This design was run with a modified .lib file in place of the original IHP SG13G2 PDK's. Gate delays, capacitances and power were changed (see the excerpt below), so these are not the results of the original IHP SG13G2. The PDK's .lef, .gds and wire RC files are unchanged.

===== src/rtl/proj_topk_sorter.sv =====
`default_nettype none
// ============================================================================
// Module      : proj_topk_sorter
// Description : Streaming bottom-K (MinHash) selector with an ordered table,
//               then an in-order drain of the kept indices.
// Revision    : 1.0 - initial release
// ============================================================================

package proj_pkg;
    localparam int SORTER_EXTENDER_INDICES_COUNT = 8;
    localparam int INDICE_LEN                    = 16;
    localparam int HASHER_SORTER_SIGNATURE       = 32;
    localparam int SORTER_POSITION_LEN           = $clog2(SORTER_EXTENDER_INDICES_COUNT);
endpackage

module proj_topk_sorter #(
    parameter int INDICES_COUNT = proj_pkg::SORTER_EXTENDER_INDICES_COUNT,
    parameter int INDICE_LEN    = proj_pkg::INDICE_LEN,
    parameter int SIGNATURE_LEN = proj_pkg::HASHER_SORTER_SIGNATURE,
    parameter int POSITION_LEN  = proj_pkg::SORTER_POSITION_LEN,
    parameter bit DEDUP_EN      = 1'b0
) (
    input  logic                     clk,
    input  logic                     rst_n,
    input  logic                     sort_clear,
    input  logic                     in_valid,
    output logic                     in_ready,
    input  logic [SIGNATURE_LEN-1:0] in_signature,
    input  logic [INDICE_LEN-1:0]    in_index,
    input  logic                     end_sorting,
    output logic                     out_valid,
    input  logic                     out_ready,
    output logic [INDICE_LEN-1:0]    out_index,
    output logic [POSITION_LEN-1:0]  out_rank,
    output logic                     out_last,
    output logic [POSITION_LEN:0]    out_count,
    output logic                     sort_done
);

    localparam logic [POSITION_LEN:0] c_K   = (POSITION_LEN+1)'(INDICES_COUNT);
    localparam logic [POSITION_LEN:0] c_ONE = (POSITION_LEN+1)'(1);
    localparam logic [POSITION_LEN:0] c_ZERO = '0;

    localparam logic [0:0] ST_COLLECT = 1'b0;
    localparam logic [0:0] ST_DRAIN   = 1'b1;

    logic [0:0]               r_state;
    logic [0:0]               w_state_nxt;

    logic [SIGNATURE_LEN-1:0] r_sig [INDICES_COUNT];
    logic [INDICE_LEN-1:0]    r_idx [INDICES_COUNT];
    logic [SIGNATURE_LEN-1:0] w_sig_nxt [INDICES_COUNT];
    logic [INDICE_LEN-1:0]    w_idx_nxt [INDICES_COUNT];

    logic [POSITION_LEN:0]    r_fill;
    logic [POSITION_LEN:0]    r_rd_ptr;
    logic                     r_sort_done;

    logic [INDICES_COUNT-1:0] w_le;
    logic [INDICES_COUNT-1:0] w_eq;
    logic [POSITION_LEN:0]    w_pos;
    logic [POSITION_LEN:0]    w_fill_ins;
    logic [POSITION_LEN:0]    w_fill_nxt;
    logic                     w_accept;
    logic                     w_dup;
    logic                     w_insert;
    logic                     w_end;
    logic                     w_out_valid;
    logic                     w_out_last;
    logic                     w_out_fire;
    logic                     w_drain_done;

    // ------------------------------------------------------------------
    // Insertion position: count of valid entries not greater than input,
    // so equal signatures land behind earlier arrivals.
    // ------------------------------------------------------------------
    for (genvar gi = 0; gi < INDICES_COUNT; gi++) begin : g_slot
        localparam logic [POSITION_LEN:0] c_SLOT = (POSITION_LEN+1)'(gi);

        assign w_le[gi] = (c_SLOT < r_fill) && (r_sig[gi] <= in_signature);
        assign w_eq[gi] = (c_SLOT < r_fill) && (r_sig[gi] == in_signature);

        if (gi == 0) begin : g_head
            assign w_sig_nxt[gi] = (w_pos == c_ZERO) ? in_signature : r_sig[gi];
            assign w_idx_nxt[gi] = (w_pos == c_ZERO) ? in_index     : r_idx[gi];
        end else begin : g_body
            assign w_sig_nxt[gi] = (c_SLOT < w_pos)  ? r_sig[gi]    :
                                   (c_SLOT == w_pos) ? in_signature : r_sig[gi-1];
            assign w_idx_nxt[gi] = (c_SLOT < w_pos)  ? r_idx[gi]    :
                                   (c_SLOT == w_pos) ? in_index     : r_idx[gi-1];
        end
    end

    assign w_pos       = (POSITION_LEN+1)'($countones(w_le));
    assign w_accept    = (r_state == ST_COLLECT) && in_valid && !sort_clear;
    assign w_dup       = (DEDUP_EN != 1'b0) && (|w_eq);
    assign w_insert    = w_accept && !w_dup && (w_pos != c_K);
    assign w_fill_ins  = (r_fill == c_K) ? c_K : (r_fill + c_ONE);
    assign w_fill_nxt  = w_insert ? w_fill_ins : r_fill;

    assign w_end       = (r_state == ST_COLLECT) && end_sorting && !sort_clear;
    assign w_out_valid = (r_state == ST_DRAIN) && (r_rd_ptr < r_fill);
    assign w_out_last  = w_out_valid && ((r_rd_ptr + c_ONE) == r_fill);
    assign w_out_fire  = w_out_valid && out_ready;

    // An empty set completes in the same edge that sees end_sorting.
    assign w_drain_done = (w_end && (w_fill_nxt == c_ZERO)) ||
                          ((r_state == ST_DRAIN) && w_out_fire && w_out_last && !sort_clear);

    // ------------------------------------------------------------------
    // FSM: state register / next-state / outputs
    // ------------------------------------------------------------------
    always_ff @(posedge clk or negedge rst_n) begin
        if (!rst_n) begin
            r_state <= ST_COLLECT;
        end else begin
            r_state <= w_state_nxt;
        end
    end

    always_comb begin
        w_state_nxt = r_state;
        if (sort_clear) begin
            w_state_nxt = ST_COLLECT;
        end else begin
            case (r_state)
                ST_COLLECT: begin
                    if (end_sorting) begin
                        w_state_nxt = (w_fill_nxt == c_ZERO) ? ST_COLLECT : ST_DRAIN;
                    end
                end
                ST_DRAIN: begin
                    if (w_out_fire && w_out_last) begin
                        w_state_nxt = ST_COLLECT;
                    end
                end
                default: w_state_nxt = ST_COLLECT;
            endcase
        end
    end

    always_comb begin
        in_ready  = (r_state == ST_COLLECT);
        out_valid = w_out_valid;
        out_index = w_out_valid ? r_idx[r_rd_ptr[POSITION_LEN-1:0]] : '0;
        out_rank  = w_out_valid ? r_rd_ptr[POSITION_LEN-1:0] : '0;
        out_last  = w_out_last;
        out_count = r_fill;
        sort_done = r_sort_done;
    end

    // ------------------------------------------------------------------
    // Fill count, read pointer and completion pulse
    // ------------------------------------------------------------------
    always_ff @(posedge clk or negedge rst_n) begin
        if (!rst_n) begin
            r_fill      <= '0;
            r_rd_ptr    <= '0;
            r_sort_done <= 1'b0;
        end else begin
            r_sort_done <= w_drain_done;

            if (sort_clear || w_drain_done) begin
                r_fill <= '0;
            end else begin
                r_fill <= w_fill_nxt;
            end

            if (sort_clear || w_drain_done || (r_state == ST_COLLECT)) begin
                r_rd_ptr <= '0;
            end else if (w_out_fire) begin
                r_rd_ptr <= r_rd_ptr + c_ONE;
            end
        end
    end

    // Whole table shifts in one edge; the last entry falls off the end.
    always_ff @(posedge clk or negedge rst_n) begin
        if (!rst_n) begin
            for (int i = 0; i < INDICES_COUNT; i++) begin
                r_sig[i] <= '0;
                r_idx[i] <= '0;
            end
        end else if (w_insert) begin
            for (int i = 0; i < INDICES_COUNT; i++) begin
                r_sig[i] <= w_sig_nxt[i];
                r_idx[i] <= w_idx_nxt[i];
            end
        end
    end

endmodule

`default_nettype wire

===== config.mk =====
export PLATFORM = ihp-sg13g2
export DESIGN_NAME = proj_topk_sorter
export DESIGN_NICKNAME = d
export VERILOG_FILES = /design/src/rtl/proj_topk_sorter.sv
export SDC_FILE = /design/constraint.sdc
export NUM_CORES = 1
export LEC_CHECK = 0
export BUFFER_PORTS_ARGS = -buffer_cell sg13g2_buf_2
export CAP_MARGIN = 20
export CORE_UTILIZATION = 42
export DETAILED_ROUTE_END_ITERATION = 10
export LIB_FILES = /design/modified/sg13g2_stdcell_typ_1p20V_25C.lib
export PLACE_DENSITY = 0.59
export SLEW_MARGIN = 40
export SYNTH_ARGS = -nofsm -noshare
export SYNTH_HDL_FRONTEND = slang
export SYNTH_SLANG_ARGS = --single-unit

===== constraint.sdc =====
create_clock -name clk -period 2.55 [get_ports clk]
set_input_delay 0.1275 -clock clk [delete_from_list [all_inputs] [get_ports clk]]
set_output_delay 0.1275 -clock clk [all_outputs]
set_load 0.03 [all_outputs]

===== ihp-sg13g2_excerpts/config.mk =====
# From ihp-sg13g2/config.mk (excerpt)
# A value set with ?= is a default, which the design's own settings replace.
export DONT_USE_CELLS += \
sg13g2_lgcp_1 \
sg13g2_sighold \
sg13g2_slgcp_1 \
sg13g2_dfrbp_2
export IO_PLACER_V ?= Metal2
export IO_PLACER_H ?= Metal3
export MIN_ROUTING_LAYER    ?= Metal2
export MAX_ROUTING_LAYER    ?= Metal5

===== ihp-sg13g2_excerpts/tech.lef =====
# From ihp-sg13g2/lef/sg13g2_tech.lef (excerpt)
LAYER Metal1
  TYPE ROUTING ;
  DIRECTION HORIZONTAL ;
  PITCH 0.42 ;
  WIDTH 0.16 ;
END Metal1
LAYER Metal2
  TYPE ROUTING ;
  DIRECTION VERTICAL ;
  PITCH 0.48 ;
  WIDTH 0.20 ;
END Metal2
LAYER Metal3
  TYPE ROUTING ;
  DIRECTION HORIZONTAL ;
  PITCH 0.42 ;
  WIDTH 0.20 ;
END Metal3
LAYER Metal4
  TYPE ROUTING ;
  DIRECTION VERTICAL ;
  PITCH 0.48 ;
  WIDTH 0.20 ;
END Metal4
LAYER Metal5
  TYPE ROUTING ;
  DIRECTION HORIZONTAL ;
  PITCH 0.42 ;
  WIDTH 0.20 ;
END Metal5
# From ihp-sg13g2/lef/sg13g2_stdcell.lef (excerpt)
SITE CoreSite
  CLASS CORE ;
  SIZE 0.48 BY 3.78 ;
END CoreSite

===== ihp-sg13g2_excerpts/setRC.tcl =====
# From ihp-sg13g2/setRC.tcl (excerpt)
# Resistance in kohm and capacitance in pF, per um of wire. Final timing uses extracted values instead.
set_layer_rc -layer Metal2 -resistance 2.53519E-03 -capacitance 1.69121E-04
set_layer_rc -layer Metal3 -resistance 1.54329E-03 -capacitance 1.82832E-04
set_layer_rc -layer Metal4 -resistance 6.31424E-04 -capacitance 1.66454E-04
set_layer_rc -layer Metal5 -resistance 6.84051E-04 -capacitance 8.57431E-05
set_wire_rc -signal -resistance 2.07259E-03 -capacitance 1.73072E-04
set_wire_rc -clock -resistance 2.48603E-03 -capacitance 1.44812E-04

===== ihp-sg13g2_excerpts/modified/cells.lib =====
/* modified .lib: these are not the original PDK's values */
/* An excerpt, not the whole library; the values are the modified ones that the flow read. Cells:
   for some kinds of gate, the type with the most instances after synthesis of run 1. It also covers
   part of the worst setup path after synthesis of run 1. Delay tables are given for some arcs of
   that path, cut to the rows and columns near its slews and loads. Of an arc's conditions, only
   those that set its delay on the path are kept. Further tables are examples, with their first few
   index points only. Everything else is left out. */
/* /design/modified/sg13g2_stdcell_typ_1p20V_25C.lib (modified) */
library (sg13g2_stdcell_typ_1p20V_25C) {
  delay_model : table_lookup;
  capacitive_load_unit (1,pf);
  leakage_power_unit : "1pW";
  time_unit : "1ns";
  voltage_unit : "1V";
  input_threshold_pct_fall : 50;
  input_threshold_pct_rise : 50;
  nom_voltage : 1.2;
  output_threshold_pct_fall : 50;
  output_threshold_pct_rise : 50;
  slew_lower_threshold_pct_fall : 20;
  slew_lower_threshold_pct_rise : 20;
  slew_upper_threshold_pct_fall : 80;
  slew_upper_threshold_pct_rise : 80;
  power_lut_template (POWER_7x7ds1) {
    variable_1 : input_transition_time;
    variable_2 : total_output_net_capacitance;
  }
  lu_table_template (TIMING_DELAY_7x7ds1) {
    variable_1 : input_net_transition;
    variable_2 : total_output_net_capacitance;
  }
  power_lut_template (passive_POWER_7x1ds1) {
    variable_1 : input_transition_time;
  }
  cell (sg13g2_a21oi_1) {
    area : 9.072;
    pin (Y) {
      direction : "output";
      function : "!((A1*A2)+B1)";
      timing () {
        related_pin : "A1";
        timing_sense : negative_unate;
        timing_type : combinational;
        cell_fall (TIMING_DELAY_7x7ds1) {
          index_1 ("0.0186, 0.0966");
          index_2 ("0.001, 0.0234");
          values ( \
            "0.0363282, 0.123535", \
            "0.063142, 0.162184" \
          );
        }
      }
    }
    pin (A1) {
      direction : "input";
      capacitance : 0.00244128;
      rise_capacitance : 0.0024186;
      fall_capacitance : 0.00246396;
    }
    pin (A2) {
      direction : "input";
      capacitance : 0.00247009;
      rise_capacitance : 0.00250761;
      fall_capacitance : 0.00243256;
    }
    pin (B1) {
      direction : "input";
      capacitance : 0.00233141;
      rise_capacitance : 0.00238853;
      fall_capacitance : 0.00227431;
    }
  }
  cell (sg13g2_a221oi_1) {
    area : 14.5152;
    cell_leakage_power : 181.534;
    pin (Y) {
      direction : "output";
      function : "!((A1*A2)+(B1*B2)+C1)";
    }
    pin (A1) {
      direction : "input";
      capacitance : 0.00240291;
      rise_capacitance : 0.00238241;
      fall_capacitance : 0.0024234;
    }
    pin (A2) {
      direction : "input";
      capacitance : 0.002432;
      rise_capacitance : 0.00247112;
      fall_capacitance : 0.00239289;
    }
    pin (B1) {
      direction : "input";
      capacitance : 0.00236887;
      rise_capacitance : 0.00236213;
      fall_capacitance : 0.00237561;
    }
    pin (B2) {
      direction : "input";
      capacitance : 0.00244668;
      rise_capacitance : 0.00249905;
      fall_capacitance : 0.00239431;
    }
    pin (C1) {
      direction : "input";
      capacitance : 0.00231328;
      rise_capacitance : 0.00237603;
      fall_capacitance : 0.00225053;
    }
  }
  cell (sg13g2_and2_1) {
    area : 9.072;
    cell_leakage_power : 294.485;
    pin (X) {
      direction : "output";
      function : "(A*B)";
    }
    pin (A) {
      direction : "input";
      capacitance : 0.00211032;
      rise_capacitance : 0.00211183;
      fall_capacitance : 0.00210881;
    }
    pin (B) {
      direction : "input";
      capacitance : 0.00210498;
      rise_capacitance : 0.00214928;
      fall_capacitance : 0.00206067;
    }
  }
  cell (sg13g2_and3_1) {
    area : 12.7008;
    pin (X) {
      direction : "output";
      function : "(A*B*C)";
      timing () {
        related_pin : "C";
        timing_sense : positive_unate;
        timing_type : combinational;
        cell_fall (TIMING_DELAY_7x7ds1) {
          index_1 ("0.0186, 0.0966");
          index_2 ("0.001, 0.0234");
          values ( \
            "0.0642861, 0.118861", \
            "0.100066, 0.15531" \
          );
        }
      }
    }
    pin (A) {
      direction : "input";
      capacitance : 0.00210465;
      rise_capacitance : 0.00209874;
      fall_capacitance : 0.00211055;
    }
    pin (B) {
      direction : "input";
      capacitance : 0.00208696;
      rise_capacitance : 0.00212192;
      fall_capacitance : 0.002052;
    }
    pin (C) {
      direction : "input";
      capacitance : 0.00209366;
      rise_capacitance : 0.00213859;
      fall_capacitance : 0.00204873;
    }
  }
  cell (sg13g2_buf_1) {
    area : 7.2576;
    cell_leakage_power : 247.11;
    pin (X) {
      direction : "output";
      function : "A";
    }
    pin (A) {
      direction : "input";
      capacitance : 0.00239919;
      rise_capacitance : 0.00243029;
      fall_capacitance : 0.00236809;
    }
  }
  cell (sg13g2_buf_4) {
    area : 14.5152;
    pin (X) {
      direction : "output";
      function : "A";
      timing () {
        related_pin : "A";
        timing_sense : positive_unate;
        timing_type : combinational;
        cell_rise (TIMING_DELAY_7x7ds1) {
          index_1 ("0.0186, 0.0966, 0.174");
          index_2 ("0.001, 0.0936");
          values ( \
            "0.0524384, 0.108389", \
            "0.0832959, 0.140122", \
            "0.105131, 0.163787" \
          );
        }
      }
    }
    pin (A) {
      direction : "input";
      capacitance : 0.00392428;
      rise_capacitance : 0.00409075;
      fall_capacitance : 0.00375782;
    }
  }
  cell (sg13g2_dfrbpq_1) {
    area : 48.9888;
    cell_leakage_power : 964.875;
    pin (Q) {
      direction : "output";
      function : "IQ";
      timing () {
        related_pin : "CLK";
        timing_sense : non_unate;
        timing_type : rising_edge;
        cell_rise (TIMING_DELAY_7x7ds1) {
          index_1 ("0.0186, 0.0966, 0.174");
          index_2 ("0.001, 0.0234");
          values ( \
            "0.115671, 0.163951", \
            "0.143473, 0.192179", \
            "0.162468, 0.211085" \
          );
        }
      }
    }
    pin (CLK) {
      direction : "input";
      capacitance : 0.00224344;
      rise_capacitance : 0.00240517;
      fall_capacitance : 0.00205475;
      internal_power () {
        rise_power (passive_POWER_7x1ds1) {
          index_1 ("0.0186, 0.0966, 0.174");
          values ( \
            "0.0135876, 0.0131124, 0.0131449" \
          );
        }
      }
    }
    pin (D) {
      direction : "input";
      capacitance : 0.00114989;
      rise_capacitance : 0.00114172;
      fall_capacitance : 0.00115807;
    }
    pin (RESET_B) {
      direction : "input";
      capacitance : 0.00412019;
      rise_capacitance : 0.00412824;
      fall_capacitance : 0.00411349;
    }
    ff (IQ,IQN) {
      clear : "RESET_B'";
      clocked_on : "CLK";
      next_state : "D";
    }
  }
  cell (sg13g2_inv_1) {
    area : 5.4432;
    cell_leakage_power : 90.7246;
    pin (Y) {
      direction : "output";
      function : "!(A)";
      timing () {
        related_pin : "A";
        timing_sense : negative_unate;
        timing_type : combinational;
        cell_rise (TIMING_DELAY_7x7ds1) {
          index_1 ("0.0186, 0.0966");
          index_2 ("0.001, 0.0234, 0.039");
          values ( \
            "0.0185082, 0.0764072, 0.115323", \
            "0.0358501, 0.114641, 0.155108" \
          );
        }
      }
    }
    pin (A) {
      direction : "input";
      capacitance : 0.00243733;
      rise_capacitance : 0.00248132;
      fall_capacitance : 0.00239335;
    }
  }
  cell (sg13g2_mux2_1) {
    area : 18.144;
    cell_leakage_power : 369.509;
    pin (X) {
      direction : "output";
      function : "(!S*A0)+(S*A1)";
      timing () {
        related_pin : "S";
        timing_sense : negative_unate;
        timing_type : combinational;
        when : "(A0 * !A1)";
        cell_fall (TIMING_DELAY_7x7ds1) {
          index_1 ("0.0186, 0.0966");
          index_2 ("0.001, 0.0234, 0.039");
          values ( \
            "0.138607, 0.204684, 0.240811", \
            "0.171992, 0.237997, 0.274246" \
          );
        }
      }
      internal_power () {
        related_pin : "S";
        rise_power (POWER_7x7ds1) {
          index_1 ("0.0186, 0.0966, 0.174");
          index_2 ("0.001, 0.0234, 0.039");
          values ( \
            "0.0142505, 0.0148481, 0.0148912", \
            "0.0141071, 0.0146744, 0.0147661", \
            "0.0140581, 0.0145142, 0.0146109" \
          );
        }
      }
    }
    pin (A0) {
      direction : "input";
      capacitance : 0.00311422;
      rise_capacitance : 0.00316177;
      fall_capacitance : 0.00306665;
    }
    pin (A1) {
      direction : "input";
      capacitance : 0.00323076;
      rise_capacitance : 0.00327813;
      fall_capacitance : 0.0031834;
    }
    pin (S) {
      direction : "input";
      capacitance : 0.00565635;
      rise_capacitance : 0.00570818;
      fall_capacitance : 0.00560451;
    }
  }
  cell (sg13g2_nand2_1) {
    area : 7.2576;
    cell_leakage_power : 144.617;
    pin (Y) {
      direction : "output";
      function : "!(A*B)";
    }
    pin (A) {
      direction : "input";
      capacitance : 0.0023376;
      rise_capacitance : 0.00237139;
      fall_capacitance : 0.00230382;
    }
    pin (B) {
      direction : "input";
      capacitance : 0.00241228;
      rise_capacitance : 0.00250778;
      fall_capacitance : 0.00231676;
    }
  }
  cell (sg13g2_nand4_1) {
    area : 10.8864;
    pin (Y) {
      direction : "output";
      function : "!(A*B*C*D)";
      timing () {
        related_pin : "D";
        timing_sense : negative_unate;
        timing_type : combinational;
        cell_fall (TIMING_DELAY_7x7ds1) {
          index_1 ("0.0966, 0.174");
          index_2 ("0.001, 0.0234, 0.039");
          values ( \
            "0.143608, 0.38278, 0.545021", \
            "0.16698, 0.413736, 0.576687" \
          );
        }
      }
    }
    pin (A) {
      direction : "input";
      capacitance : 0.00232553;
      rise_capacitance : 0.002351;
      fall_capacitance : 0.00230006;
    }
    pin (B) {
      direction : "input";
      capacitance : 0.00243838;
      rise_capacitance : 0.00251665;
      fall_capacitance : 0.00236009;
    }
    pin (C) {
      direction : "input";
      capacitance : 0.00245355;
      rise_capacitance : 0.00254212;
      fall_capacitance : 0.00236497;
    }
    pin (D) {
      direction : "input";
      capacitance : 0.00242947;
      rise_capacitance : 0.00252823;
      fall_capacitance : 0.00233071;
    }
  }
  cell (sg13g2_nor2b_1) {
    area : 9.072;
    cell_leakage_power : 259.213;
    pin (Y) {
      direction : "output";
      function : "!(A+!B_N)";
      timing () {
        related_pin : "B_N";
        timing_sense : positive_unate;
        timing_type : combinational;
        cell_rise (TIMING_DELAY_7x7ds1) {
          index_1 ("0.0186, 0.0966");
          index_2 ("0.001, 0.0234");
          values ( \
            "0.061107, 0.172719", \
            "0.0896146, 0.201437" \
          );
        }
      }
    }
    pin (A) {
      direction : "input";
      capacitance : 0.00324506;
      rise_capacitance : 0.00332709;
      fall_capacitance : 0.00316303;
    }
    pin (B_N) {
      direction : "input";
      capacitance : 0.00251518;
      rise_capacitance : 0.0025487;
      fall_capacitance : 0.00248167;
    }
  }
  cell (sg13g2_o21ai_1) {
    area : 9.072;
    cell_leakage_power : 284.94;
    pin (Y) {
      direction : "output";
      function : "!((A1+A2)*B1)";
      timing () {
        related_pin : "B1";
        timing_sense : negative_unate;
        timing_type : combinational;
        when : "(!A1 * A2)";
        cell_fall (TIMING_DELAY_7x7ds1) {
          index_1 ("0.0186, 0.0966");
          index_2 ("0.001, 0.0234");
          values ( \
            "0.0412189, 0.169318", \
            "0.0692802, 0.222622" \
          );
        }
      }
      internal_power () {
        related_pin : "B1";
        rise_power (POWER_7x7ds1) {
          index_1 ("0.0186, 0.0966");
          index_2 ("0.001, 0.0234, 0.039");
          values ( \
            "0.00298622, 0.00389179, 0.00387835", \
            "0.00271579, 0.0034756, 0.00354432" \
          );
        }
      }
    }
    pin (A1) {
      direction : "input";
      capacitance : 0.00286582;
      rise_capacitance : 0.00294455;
      fall_capacitance : 0.00278708;
    }
    pin (A2) {
      direction : "input";
      capacitance : 0.00283951;
      rise_capacitance : 0.00299841;
      fall_capacitance : 0.00268061;
    }
    pin (B1) {
      direction : "input";
      capacitance : 0.00272819;
      rise_capacitance : 0.00280468;
      fall_capacitance : 0.00265169;
    }
  }
  cell (sg13g2_or2_1) {
    area : 9.072;
    cell_leakage_power : 225.194;
    pin (X) {
      direction : "output";
      function : "(A+B)";
      timing () {
        related_pin : "A";
        timing_sense : positive_unate;
        timing_type : combinational;
        cell_rise (TIMING_DELAY_7x7ds1) {
          index_1 ("0.0186, 0.0966");
          index_2 ("0.001, 0.0234, 0.039");
          values ( \
            "0.060876, 0.132128, 0.179036", \
            "0.101013, 0.17283, 0.219795" \
          );
        }
      }
    }
    pin (A) {
      direction : "input";
      capacitance : 0.001975;
      rise_capacitance : 0.00196744;
      fall_capacitance : 0.00198255;
    }
    pin (B) {
      direction : "input";
      capacitance : 0.0018377;
      rise_capacitance : 0.00187917;
      fall_capacitance : 0.00179622;
    }
  }
  cell (sg13g2_xnor2_1) {
    area : 14.5152;
    pin (Y) {
      direction : "output";
      function : "!(A^B)";
      timing () {
        related_pin : "A";
        timing_sense : positive_unate;
        timing_type : combinational;
        when : "B";
        cell_rise (TIMING_DELAY_7x7ds1) {
          index_1 ("0.0186, 0.0966, 0.174");
          index_2 ("0.001, 0.0234, 0.039");
          values ( \
            "0.0670908, 0.129631, 0.169429", \
            "0.0955972, 0.159043, 0.199037", \
            "0.115097, 0.179565, 0.219713" \
          );
        }
      }
    }
    pin (A) {
      direction : "input";
      capacitance : 0.00680237;
      rise_capacitance : 0.00684253;
      fall_capacitance : 0.00676221;
    }
    pin (B) {
      direction : "input";
      capacitance : 0.00615686;
      rise_capacitance : 0.00618263;
      fall_capacitance : 0.00613108;
    }
  }
  cell (sg13g2_xor2_1) {
    area : 14.5152;
    cell_leakage_power : 406.597;
    pin (X) {
      direction : "output";
      function : "(A^B)";
    }
    pin (A) {
      direction : "input";
      capacitance : 0.00695178;
      rise_capacitance : 0.00703452;
      fall_capacitance : 0.00686902;
    }
    pin (B) {
      direction : "input";
      capacitance : 0.00621409;
      rise_capacitance : 0.00631229;
      fall_capacitance : 0.00611588;
    }
  }
}

# results with the modified .lib
**Cells and area after synthesis of run 1, for the excerpt's cell types**

Instances and area:

| cell | number | area (um^2) |
|---|---|---|
| mux2_1 | 522 | 9,471.2 |
| dfrbpq_1 | 394 | 19,301.6 |
| buf_1 | 179 | 1,299.1 |
| o21ai_1 | 176 | 1,596.7 |
| nand2_1 | 155 | 1,124.9 |
| inv_1 | 153 | 832.8 |
| nor2b_1 | 103 | 934.4 |
| a221oi_1 | 98 | 1,422.5 |
| a21oi_1 | 93 | 843.7 |
| xor2_1 | 91 | 1,320.9 |
| xnor2_1 | 62 | 899.9 |
| buf_4 | 51 | 740.3 |
| nand4_1 | 21 | 228.6 |
| and2_1 | 17 | 154.2 |
| or2_1 | 11 | 99.8 |
| and3_1 | 4 | 50.8 |
| types not in the excerpt (23) | 639 | 7,555.9 |
| total | 2,769 | 47,877.3 |

**Worst setup path after synthesis of run 1, arc by arc**

Ideal clock, no wire load.

- Kind: input port to flip-flop
- Arrival at the input port: 0.1275 ns

Arc by arc:

| cell | arc | edge in and out | slew at the input (ns) | fanout | load (pF) | cell delay (ns) |
|---|---|---|---|---|---|---|
| buf_2 | A -> X | fall -> fall | 0.0000 | 4 | 0.0242 | 0.0617 |
| xor2_1 | A -> X | fall -> fall | 0.0361 | 1 | 0.0065 | 0.1005 |
| nor4_2 | A -> Y | fall -> rise | 0.0582 | 3 | 0.0075 | 0.1386 |
| nand4_1 | D -> Y | rise -> fall | 0.1079 | 1 | 0.0027 | 0.1656 |
| buf_2 | A -> X | fall -> fall | 0.1040 | 3 | 0.0130 | 0.0859 |
| nor2_1 | B -> Y | fall -> rise | 0.0264 | 1 | 0.0028 | 0.0412 |
| o21ai_1 | B1 -> Y | rise -> fall | 0.0385 | 1 | 0.0020 | 0.0547 |
| and3_1 | C -> X | fall -> fall | 0.0470 | 1 | 0.0025 | 0.0809 |
| a22oi_1 | A2 -> Y | fall -> rise | 0.0200 | 1 | 0.0028 | 0.0668 |
| buf_2 | A -> X | rise -> rise | 0.0606 | 4 | 0.0153 | 0.0728 |
| xor2_1 | B -> X | rise -> rise | 0.0327 | 1 | 0.0062 | 0.1015 |
| xnor2_1 | B -> Y | rise -> rise | 0.0736 | 1 | 0.0041 | 0.0922 |
| buf_4 | A -> X | rise -> rise | 0.0666 | 7 | 0.0291 | 0.0886 |
| xnor2_1 | A -> Y | rise -> rise | 0.0351 | 1 | 0.0041 | 0.0818 |
| buf_4 | A -> X | rise -> rise | 0.0792 | 7 | 0.0270 | 0.0923 |
| a21oi_1 | A1 -> Y | rise -> fall | 0.0340 | 1 | 0.0024 | 0.0471 |
| buf_1 | A -> X | fall -> fall | 0.0393 | 8 | 0.0294 | 0.0966 |
| nor2_1 | A -> Y | fall -> rise | 0.0725 | 2 | 0.0046 | 0.0684 |
| and3_2 | C -> X | rise -> rise | 0.0527 | 1 | 0.0041 | 0.1341 |
| buf_4 | A -> X | rise -> rise | 0.0343 | 10 | 0.0375 | 0.0808 |
| nor2b_1 | B_N -> Y | rise -> rise | 0.0402 | 1 | 0.0028 | 0.0781 |
| buf_2 | A -> X | rise -> rise | 0.0492 | 3 | 0.0097 | 0.0623 |
| buf_4 | A -> X | rise -> rise | 0.0245 | 10 | 0.0538 | 0.0868 |
| buf_4 | A -> X | rise -> rise | 0.0514 | 10 | 0.0571 | 0.0995 |
| mux2_1 | S -> X | rise -> fall | 0.0540 | 1 | 0.0012 | 0.1542 |

- Arrival time: 2.3603 ns
- Data required time: 2.4598 ns
- Setup slack: 0.0995 ns

# results with the modified .lib
==> summary.md, run 1 <==
| Metric | Value |
|---|---|
| Slew headroom | 0.829 |
| Clock H-tree levels | 3 |
| Synth top area share | 0.403 |
| # nets final | about 3500 |
| Reg2reg path depth | 23 |
| Leading area contributor after synthesis | dfrbpq_1 |
| Clock transition at path regs | about 0.02 ns |
| Metal3 wire length | approximately 50000 µm |
| Post-synth cell types | 39 |
| Grt ovf | 0 |
| # port buffers | 80 |
| Metal4 usage in global routing | 0.00487 |
| Root Buffer | buf_16 |
| Dpl cells | about 3300 |
| Final setup skew | between 0.007 and 0.008 ns |
| Final setup viols | slightly below 400 |
| Row count | 88 |
| Area delta synth->final | 24.2% |
| FF-to-FF End | r_sig[158] |
| WHS | approximately 0.12 ns |
| Worst Path Arrival | 2.98 ns |
| CP Capture Point | r_sig[158] |
| Inserted Clock Buffers | 59 |
| Wl on Metal2 | approximately 62000 µm |
| Metal4 Wirelength | roughly 6300 µm |
| R2R setup slack | -0.29 ns |
| Worst Slack Setup Final | -0.298 ns |
| Syn_nets | about 2800 |
| PnR Total Power | between 30000 and 40000 µW |
| Period utilisation layout | 1.12 |
| Min cycle time layout | 2.85 ns |
| Final hold viol count | 0 |
| I/O Pins | 81 |
| Highest Clock Rate | about 0.35 GHz |
| Metal3 Usage GRT | 0.167 |
| Max_cap viols | 0 |
| Worst endpoint required time | approximately 2.7 ns |
| Worst VDD drop | around 9 mV |
| Pins over their slew limit | 0 |
| Cells after Synth | roughly 2800 |
| Core area | between 100000 and 150000 µm² |
| Area contributors post-synth | dfrbpq_1 40%, mux2_1 20%, o21ai_1 3.3% |
| Metal2 Use GR | 0.267 |
| Crit start category | input pin |
| Post-DRT Antenna Nets | 0 |
| Post-route insts no fill | between 3000 and 4000 |
| Share of cells above drive strength 1 | 0.163 |
| Status | complete, but fails checks |
| Ys flop type | dfrbpq_1 |
| Cell area after layout | 59500 µm² |
| Gr busiest metal | Metal2 |
| Die height | roughly 370 µm |
| Register area share after synthesis | 0.403 |
| Violated checks | setup timing |
| RSZ-0062 raised after global routing | yes |
| Drt pass-1 iters | 5 |
| Fin util | 0.531 |
| DRC viols | 0 |
| Synth Register Bits | 394 |
| Largest net degree at the start of global routing | 9 |
| Worst skew pair latency | 0.21 ns |
| Vias | roughly 23000 |
| Tapcells | 0 |
| Die area | 139000 µm² |
| Actual slew at the worst max-slew pin | roughly 0.43 ns |
| CTS tree | done |
| GPL Wtd Cong | around 0.50 |
| N_diodes | 0 |
| Clock sink total | approximately 390 |
| Reg2reg start | r_sig[54] |
| Synth Warn # | 1 |
| Fillers | roughly 6100 |
| Global-route wire length before repair | approximately 180000 µm |
| PwrDens | just over 500 nW/µm² |
| LEAKAGE | 5.69 µW |
| 1st-iter DRT viols | roughly 1500 |
| Die width | between 300 and 400 µm |
| Via density | just under 7 |
| Post-Route WL | 118000 µm |
| Kind of end point of the critical path | register |
| Worst setup path startpoint | in_signature[13] |
| DP HPWL | between 90000 and 100000 µm |
| Synth Cell Area | 47900 µm² |
| Post-DR wirelength/cell | 34.4 µm |
| Crit Path Category | input pin to register |
| Average cell area after synthesis | roughly 17 µm² |
| Area of placed instances | around 53000 µm² |
| Starting Density | 0.427 |
| Max-fanout violation count | 0 |
| CTS max path bufs | 3 |
| Worst Hold Class | input pin to register |
| Vias in the first global route | 23367 |
| Antenna violations before repair | 0 |
| Worst-path fanout max | 8 |
| GRT Total Usage | 0.108 |
==> per-stage QoR <==
| stage | setup slack [ns] | setup TNS [ns] |
|---|---|---|
| after floorplan | 0.0995 | 0 |
| after global placement | -0.608 | -157.29 |
| after detailed placement | -0.621 | -165.70 |
| after CTS | -0.166 | -43.92 |
| after global routing | -0.462 | -144.55 |
| final | -0.298 | -69.52 |
==> critical path, stage by stage <==
cell and delay [ns]:
buf_2 0.06, buf_1 0.10, buf_2 0.10, buf_1 0.07, a221oi_1 0.20, nor2b_1 0.14
nand3_1 0.25, buf_4 0.11, or2_1 0.11, o21ai_1 0.14, buf_2 0.10, a21oi_2 0.06
buf_1 0.07, o21ai_1 0.12, buf_1 0.08, o21ai_1 0.10, buf_2 0.08, buf_2 0.06
nor2b_2 0.08, xor2_1 0.18, nand3_1 0.16, buf_2 0.10, buf_8 0.07, buf_16 0.06
buf_8 0.05, a221oi_1 0.12, a21o_1 0.09
==> area by class of cell <==
cell class / instances / area [µm²] / area share
clock buffer: 66 / 2990 / 0.0503
inverter: 166 / 933 / 0.0157
multi-input combinational: 1895 / 24700 / 0.415
sequential: 394 / 19300 / 0.325
timing repair buffer: 925 / 11600 / 0.194
==> flip-flops by register name, summed over array words and instances (netlist names) <==
| name | flops |
|---|---|
| r_sig | 256 |
| sort_done | 1 |
| out_count | 4 |
| r_rd_ptr | 4 |
| r_idx | 128 |
| r_state | 1 |
==> synth_stat cells (21+ instances only) <==
library cell,instances
a21o_1,75
a21oi_1,93
a221oi_1,98
a22oi_1,76
buf_1,179
buf_2,67
buf_4,51
dfrbpq_1,394
inv_1,153
mux2_1,522
mux4_1,32
nand2_1,155
nand2b_1,91
nand3_1,41
nand4_1,21
nor2_1,103
nor2b_1,103
nor3_1,40
nor4_1,37
o21ai_1,176
xnor2_1,62
xor2_1,91
==> kinds of logic (layout without fill, tap and decap cells) <==
group | after synthesis | count (layout) | synth area share
and+or+nand+nor | 668 | 668 | 0.125
muxes | 554 | 554 | 0.223
AOI/OAI and AO/OA | 520 | 520 | 0.118
buffers and inverters | 480 | 1157 | 0.0840
DFF | 394 | 394 | 0.403
xor gates and xnor gates | 153 | 153 | 0.0464
==> placed cells by master (no fill, tap or decap), types with 11 or more instances in the layout <==
cell and instances:
dfrbpq_1 389, nand3b_1 11, buf_2 234, nand2_1 151, a22oi_1 76, nand4_1 21, xnor2_1 62, nor2b_1 100
a21oi_1 84, nor2_1 98, nand2b_1 91, a21o_1 75, and2_1 16, mux4_1 32, inv_1 152, nand3_1 41
mux2_1 521, o21ai_1 176, a221oi_1 98, and4_1 11, buf_8 100, xor2_1 91, buf_16 133, buf_1 492
buf_4 31, inv_2 13, nor3_1 36, nor4_1 36, a21oi_2 11
==> what timing repair did <==
action,in CTS,in global routing
hold buffers,1,0
gates resized for setup,229,73
endpoints found under the hold margin,1,0
endpoints found under the setup margin,390,390
setup buffers,53,36
pin swaps,83,40
==> power by group <==
| group | switching, µW | internal, µW |
|---|---|---|
| clock | 1900 | 3800 |
| sequential | 1500 | 14500 |
| combinational | 2800 | 5580 |
==> worst min-delay path by stage <==
stage	startpoint	end	cells after the start
after CTS	in_index[12]	r_idx[124]	2
final	in_index[4]	r_idx[116]	2
after global placement	sort_clear	r_state	2
after global routing	in_index[7]	r_idx[119]	2
after detailed placement	r_rd_ptr[3]	r_rd_ptr[3]	2
after floorplan	sort_clear	r_state	1
==> metal layers <==
| metal | up-vias | part of all wire |
|---|---|---|
| Metal3 | 907 | 0.43 |
| Metal4 | 15 | 0.053 |
| Metal2 | 10953 | 0.52 |
| Metal1 | 11404 | - |
| Metal5 | - | 0.00059 |
Note: power is estimated with default switching activity, not from simulation.
==> run 2, diff against run 1 <==
==> constraint.sdc (replaced) <==
create_clock -name clk -period 2.55 [get_ports clk]
set_input_delay 0.1275 -clock clk [delete_from_list [all_inputs] [get_ports clk]]
set_output_delay 0.1275 -clock clk [all_outputs]
set_load 0.05 [all_outputs]
# results with the modified .lib
==> summary.md, run 2 (synthesized netlist as in run 1, its figures left out) <==
| Metric | Value |
|---|---|
| Logic pwr share | 0.280 |
| Worst Path Arrival | around 3.1 ns |
| Final hold viol count | 0 |
| Grt ovf | 0 |
| I/O Pins | between 80 and 90 |
| Cell area after layout | 59000 µm² |
| Worst Hold Class | input pin to async pin |
| Clock H-tree levels | 3 |
| Sw Share | 0.208 |
| Actual slew at the worst max-slew pin | approximately 0.42 ns |
| Seq pwr share | 0.531 |
| GPL Wtd Cong | 0.492 |
| Worst-path fanout max | 5 |
| Clock sink total | 394 |
| Storage element area | approximately 19000 µm² |
| Largest register FFs | 256 |
| Commonest non-fill, non-tap cell in the layout | mux2_1 |
| Area delta synth->final | 23.2% |
| N_diodes | 0 |
| Clock power frac | 0.190 |
| Violated checks | setup timing |
| Post-Route WL | between 100000 and 150000 µm |
| Kind of end point of the critical path | register |
| Pins over their slew limit | 0 |
| DP HPWL | ~91000 µm |
| DP Worst Slack | -0.522 ns |
| Share of cells above drive strength 1 | 0.156 |
| Fin util | 0.526 |
| Most frequent cells in the layout | 521 x mux2_1, 501 x buf_1, 392 x dfrbpq_1, 226 x buf_2, 176 x o21ai_1 |
| Worst Slack Setup Final | -0.393 ns |
| Largest net degree at the start of global routing | 9 |
| Vias | ~23000 |
| Die width | roughly 370 µm |
| Inserted Clock Buffers | 59 |
| Highest Clock Rate | 0.340 GHz |
| Root Buffer | buf_16 |
| Period utilisation layout | 1.15 |
| Switching power | 6260 µW |
| Die area | between 100000 and 150000 µm² |
| Clock transition at path regs | 0.02 ns |
| Max-fanout violation count | 0 |
| WHS | around 0.10 ns |
| Antenna violations before repair | 0 |
| CTS max path bufs | 3 |
| Slew headroom | 0.832 |
| Pint | between 20000 and 25000 µW |
| Area of placed instances | 53000 µm² |
| Register with the most flip-flops | r_sig |
| Final setup skew | slightly above 0.01 ns |
| Fillers | between 6000 and 7000 |
| Vias in the first global route | 23453 |
| Min cycle time layout | ~2.9 ns |
| PwrDens | slightly above 500 nW/µm² |
| Global-route wire length before repair | around 170000 µm |
| Regs by FF count | r_sig (256), r_idx (128) |
| Crit Path Category | register to register |
| RSZ-0062 raised after global routing | yes |
| Via density | 6.78 |
| Post-DRT Antenna Nets | 0 |
| Multi-input gate area | roughly 25000 µm² |
| Row count | between 80 and 90 |
| Final setup viols | slightly below 400 |
| Worst endpoint required time | 2.67 ns |
| Worst skew pair latency | around 0.22 ns |
| Core area | about 110000 µm² |
| Sum Neg Setup Slack | -86.64 ns |
| Tapcells | 0 |
| Status | complete, but fails checks |
| LEAKAGE | roughly 5.7 µW |
| DRC viols | 0 |
| Starting Density | 0.427 |
| Drt pass-1 iters | 5 |
| # port buffers | 80 |
| 1st-iter DRT viols | ~1500 |
| Max_cap viols | 0 |
| Die height | 373 µm |
| CTS tree | done |
| Worst VDD drop | approximately 11 mV |
| Crit start category | register |
| Post-DR wirelength/cell | 34.2 µm |
| # nets final | 3484 |
| GRT Total Usage | 0.107 |
run 2: routing by layer:
layer,global-route usage,routed length (µm),share of wire,up-vias
Metal2,0.261,61000,0.52,11163
Metal4,0.00459,5300,0.045,6
Metal5,0,41,0.00035,-
Metal3,0.169,51100,0.43,750
Metal1,-,-,-,11378
run 2: layout make-up:
class / instances / share of cell area
multi-input combinational: 1895 / 0.418
inverter: 166 / 0.0158
timing repair buffer: 914 / 0.188
sequential: 394 / 0.327
clock buffer: 66 / 0.0507
run 2: timing repair:
action,in CTS,in global routing
pin swaps,45,54
hold endpoints to repair,1,0
setup buffers,36,42
gates resized for setup,124,133
setup endpoints to repair,390,390
hold buffers,1,0
run 2: power groups by stage:
| stage | combinational, µW | sequential (µW) | clock [µW] |
|---|---|---|---|
| floorplan | 6510 | 15300 | 0 |
| global placement | 7880 | 15900 | 0 |
| detailed placement | 8040 | 16000 | 0 |
| CTS | 8180 | 16000 | 5720 |
| global route | 8980 | 16200 | 5940 |
| finish | 8420 | 16000 | 5720 |
run 2: path summary, 6_finish.rpt:
check,depth (start not counted),slack (ns),to,from
setup reg to reg,23,-0.39,r_idx[69],r_sig[224]
max in group asynchronous,6,1.65,r_sig[40],rst_n
hold reg to reg,2,0.24,r_rd_ptr[3],r_rd_ptr[3]
min in group clk,3,0.12,r_idx[48],in_index[0]
hold / removal,1,0.10,r_sig[121],rst_n
setup / recovery,23,-0.39,r_idx[69],r_sig[224]
run 2: stage by stage:
step / total power, µW / cells
2_1_floorplan: 21900 / 2769
3_3_place_gp: 23800 / 3304
3_5_place_dp: 24000 / 3304
4_1_cts: 29900 / 3402
5_1_grt: 31100 / 3435
6_report: 30100 / 3435
run 2: critical path, stage by stage (launching register included):
cell and delay (ns):
dfrbpq_1 0.12, nand2b_1 0.13, buf_1 0.07, nor2_2 0.04, a221oi_1 0.03, o21ai_1 0.25
buf_2 0.11, nand3_1 0.15, buf_2 0.11, a221oi_1 0.14, a22oi_1 0.13, buf_1 0.07
buf_2 0.06, nor2_2 0.04, o21ai_1 0.12, a221oi_1 0.23, nor2b_2 0.17, xor2_1 0.18
nand3_1 0.19, buf_2 0.10, buf_8 0.07, buf_4 0.06, a221oi_1 0.17, a21o_1 0.11
==> run 3, diff against run 2 <==
- HOLD_SLACK_MARGIN: unset -> 0.06
- PLACE_DENSITY: 0.59 -> 0.68
# results with the modified .lib
==> summary.md, run 3 (synthesized netlist as in run 1, its figures left out) <==
| Metric | Value |
|---|---|
| Status | complete, but fails checks |
| Violated checks | setup timing |
| Die area | 139000 µm² |
| Via density | just under 7 |
| Vias in the first global route | around 24000 |
| GRT Total Usage | 0.105 |
| Clock power frac | 0.189 |
| Share of cells above drive strength 1 | 0.150 |
| GPL Wtd Cong | 0.501 |
| Seq pwr share | 0.533 |
| Die width | between 300 and 400 µm |
| Root Buffer | buf_16 |
| Crit start category | input pin |
| CTS max path bufs | 3 |
| Post-DRT Antenna Nets | 0 |
| Global-route wire length before repair | 174000 µm |
| # nets final | between 3000 and 4000 |
| Max-fanout violation count | 0 |
| 1st-iter DRT viols | ~1600 |
| Worst Path Arrival | 3.00 ns |
| Actual slew at the worst max-slew pin | around 0.5 ns |
| Core area | 112000 µm² |
| Largest stage delay, worst path | roughly 0.27 ns |
| Tapcells | 0 |
| Post-DR wirelength/cell | between 30 and 40 µm |
| Grt ovf | 0 |
| Cell mode on critical path | buf_2 |
| Slew headroom | 0.803 |
| Worst endpoint required time | between 2 and 3 ns |
| # port buffers | 80 |
| CP max-delay cell | nand4_1 |
| Switching power | approximately 6200 µW |
| Vias | between 20000 and 25000 |
| LEAKAGE | a little under 6 µW |
| Inserted Clock Buffers | between 50 and 60 |
| Final hold viol count | 0 |
| DRC viols | 0 |
| Highest Clock Rate | around 0.35 GHz |
| Post-Route WL | 116000 µm |
| PnR Total Power | approximately 30000 µW |
| Clock sink total | 394 |
| Logic pwr share | 0.278 |
| Commonest non-fill, non-tap cell in the layout | mux2_1 |
| DP HPWL | 88200 µm |
| CTS tree | done |
| Worst Hold Class | input pin to register |
| I/O Pins | between 80 and 90 |
| Worst VDD drop | a little over 8 mV |
| PwrDens | between 500 and 600 nW/µm² |
| Crit Path Category | input pin to register |
| Die height | ~370 µm |
| Final setup skew | about 0.011 ns |
| RSZ-0062 raised after global routing | yes |
| Pint | about 24000 µW |
| DP Worst Slack | -0.522 ns |
| Worst Slack Setup Final | -0.338 ns |
| Kind of end point of the critical path | register |
| Area delta synth->final | 21.2% |
| Max_cap viols | 0 |
| Largest net degree at the start of global routing | 9 |
| Min cycle time layout | about 2.9 ns |
| Clock transition at path regs | roughly 0.020 ns |
| Drt pass-1 iters | 5 |
| Register with the most flip-flops | r_sig |
| Regs by FF count | r_sig (256), r_idx (128) |
| Final setup viols | between 300 and 400 |
| Worst skew pair latency | between 0.2 and 0.25 ns |
| Antenna violations before repair | 0 |
| Worst-path fanout max | 8 |
| Pins over their slew limit | 0 |
| Largest register FFs | approximately 260 |
| Starting Density | 0.427 |
| Most frequent cells in the layout | 521 x mux2_1, 511 x buf_1, 390 x dfrbpq_1, 212 x buf_2, 176 x o21ai_1 |
| Row count | a little under 90 |
| Clock H-tree levels | 3 |
| Period utilisation layout | 1.13 |
| Sw Share | 0.207 |
[run 3: cell types whose count changed in the layout (fill, tap and decap cells not counted), sizes merged]
cell         previous run  this run
antennanp               0         1
buf                   979       961
dlygate4sd3             1         2
[run 3: through the flow]
step	hold slack (ns)	cells	area (µm²)	setup TNS [ns]	utilization
floorplan	0.170	2769	47900	0	-
global placement	0.231	3297	52700	-174.39	0.470
detailed placement	0.230	3299	52700	-169.93	0.470
CTS	0.0679	3398	57600	-42.48	0.514
global route	0.0778	3418	58000	-157.64	0.518
finish	0.126	3419	58000	-79.86	0.518
[run 3: worst max-delay path, delay by kind of cell]
| family | cells | cell delay [ns] |
|---|---|---|
| simple gates | 6 | 0.95 |
| buf+inv | 10 | 0.81 |
| compound gates | 7 | 0.80 |
| xor+xnor | 1 | 0.18 |
| mux | 1 | 0.13 |
[run 3: path summary, 6_finish.rpt]
check                                 start          to  slack [ns]  cells after the start
min in group asynchronous             rst_n   r_idx[87]        0.37                      2
hold reg to reg                   r_idx[75]   r_idx[75]        0.25                      1
max in group asynchronous             rst_n   r_sig[39]        1.38                      7
setup / recovery           in_signature[19]   r_idx[62]       -0.34                     25
hold / removal                 in_index[10]  r_idx[122]        0.13                      2
setup reg to reg                  r_sig[13]   r_idx[62]       -0.30                     22
[run 3: power groups by stage]
stage | Sequential (µW) | Clock, µW | Combinational (µW)
final | 16000 | 5680 | 8330
after global routing | 16200 | 5890 | 8880
after CTS | 15900 | 5670 | 8180
after detailed placement | 16000 | 0 | 8010
after global placement | 15900 | 0 | 7810
after floorplan | 15300 | 0 | 6510
[run 3: cell type report]
class / count / area [µm²]
Fill cell: 6042 / 54100
Multi-Input combinational cell: 1895 / 24700
Sequential cell: 394 / 19300
Timing Repair Buffer: 897 / 10100
Clock buffer: 66 / 2990
Inverter: 166 / 931
Antenna cell: 1 / 5.44
[run 3: what timing repair did]
action / in CTS / in global routing
endpoints found under the setup margin: 390 / 390
endpoints found under the hold margin: 2 / 0
gates resized for setup: 174 / 31
hold buffers: 2 / 0
pin swaps: 55 / 45
setup buffers: 38 / 26
[run 3: per-layer routing]
| layer | track usage | up-vias | wire length (µm) |
|---|---|---|---|
| Metal5 | 0.000247 | - | 127 |
| Metal1 | - | 11341 | - |
| Metal3 | 0.165 | 988 | 49700 |
| Metal4 | 0.00943 | 20 | 7320 |
| Metal2 | 0.256 | 11321 | 58400 |
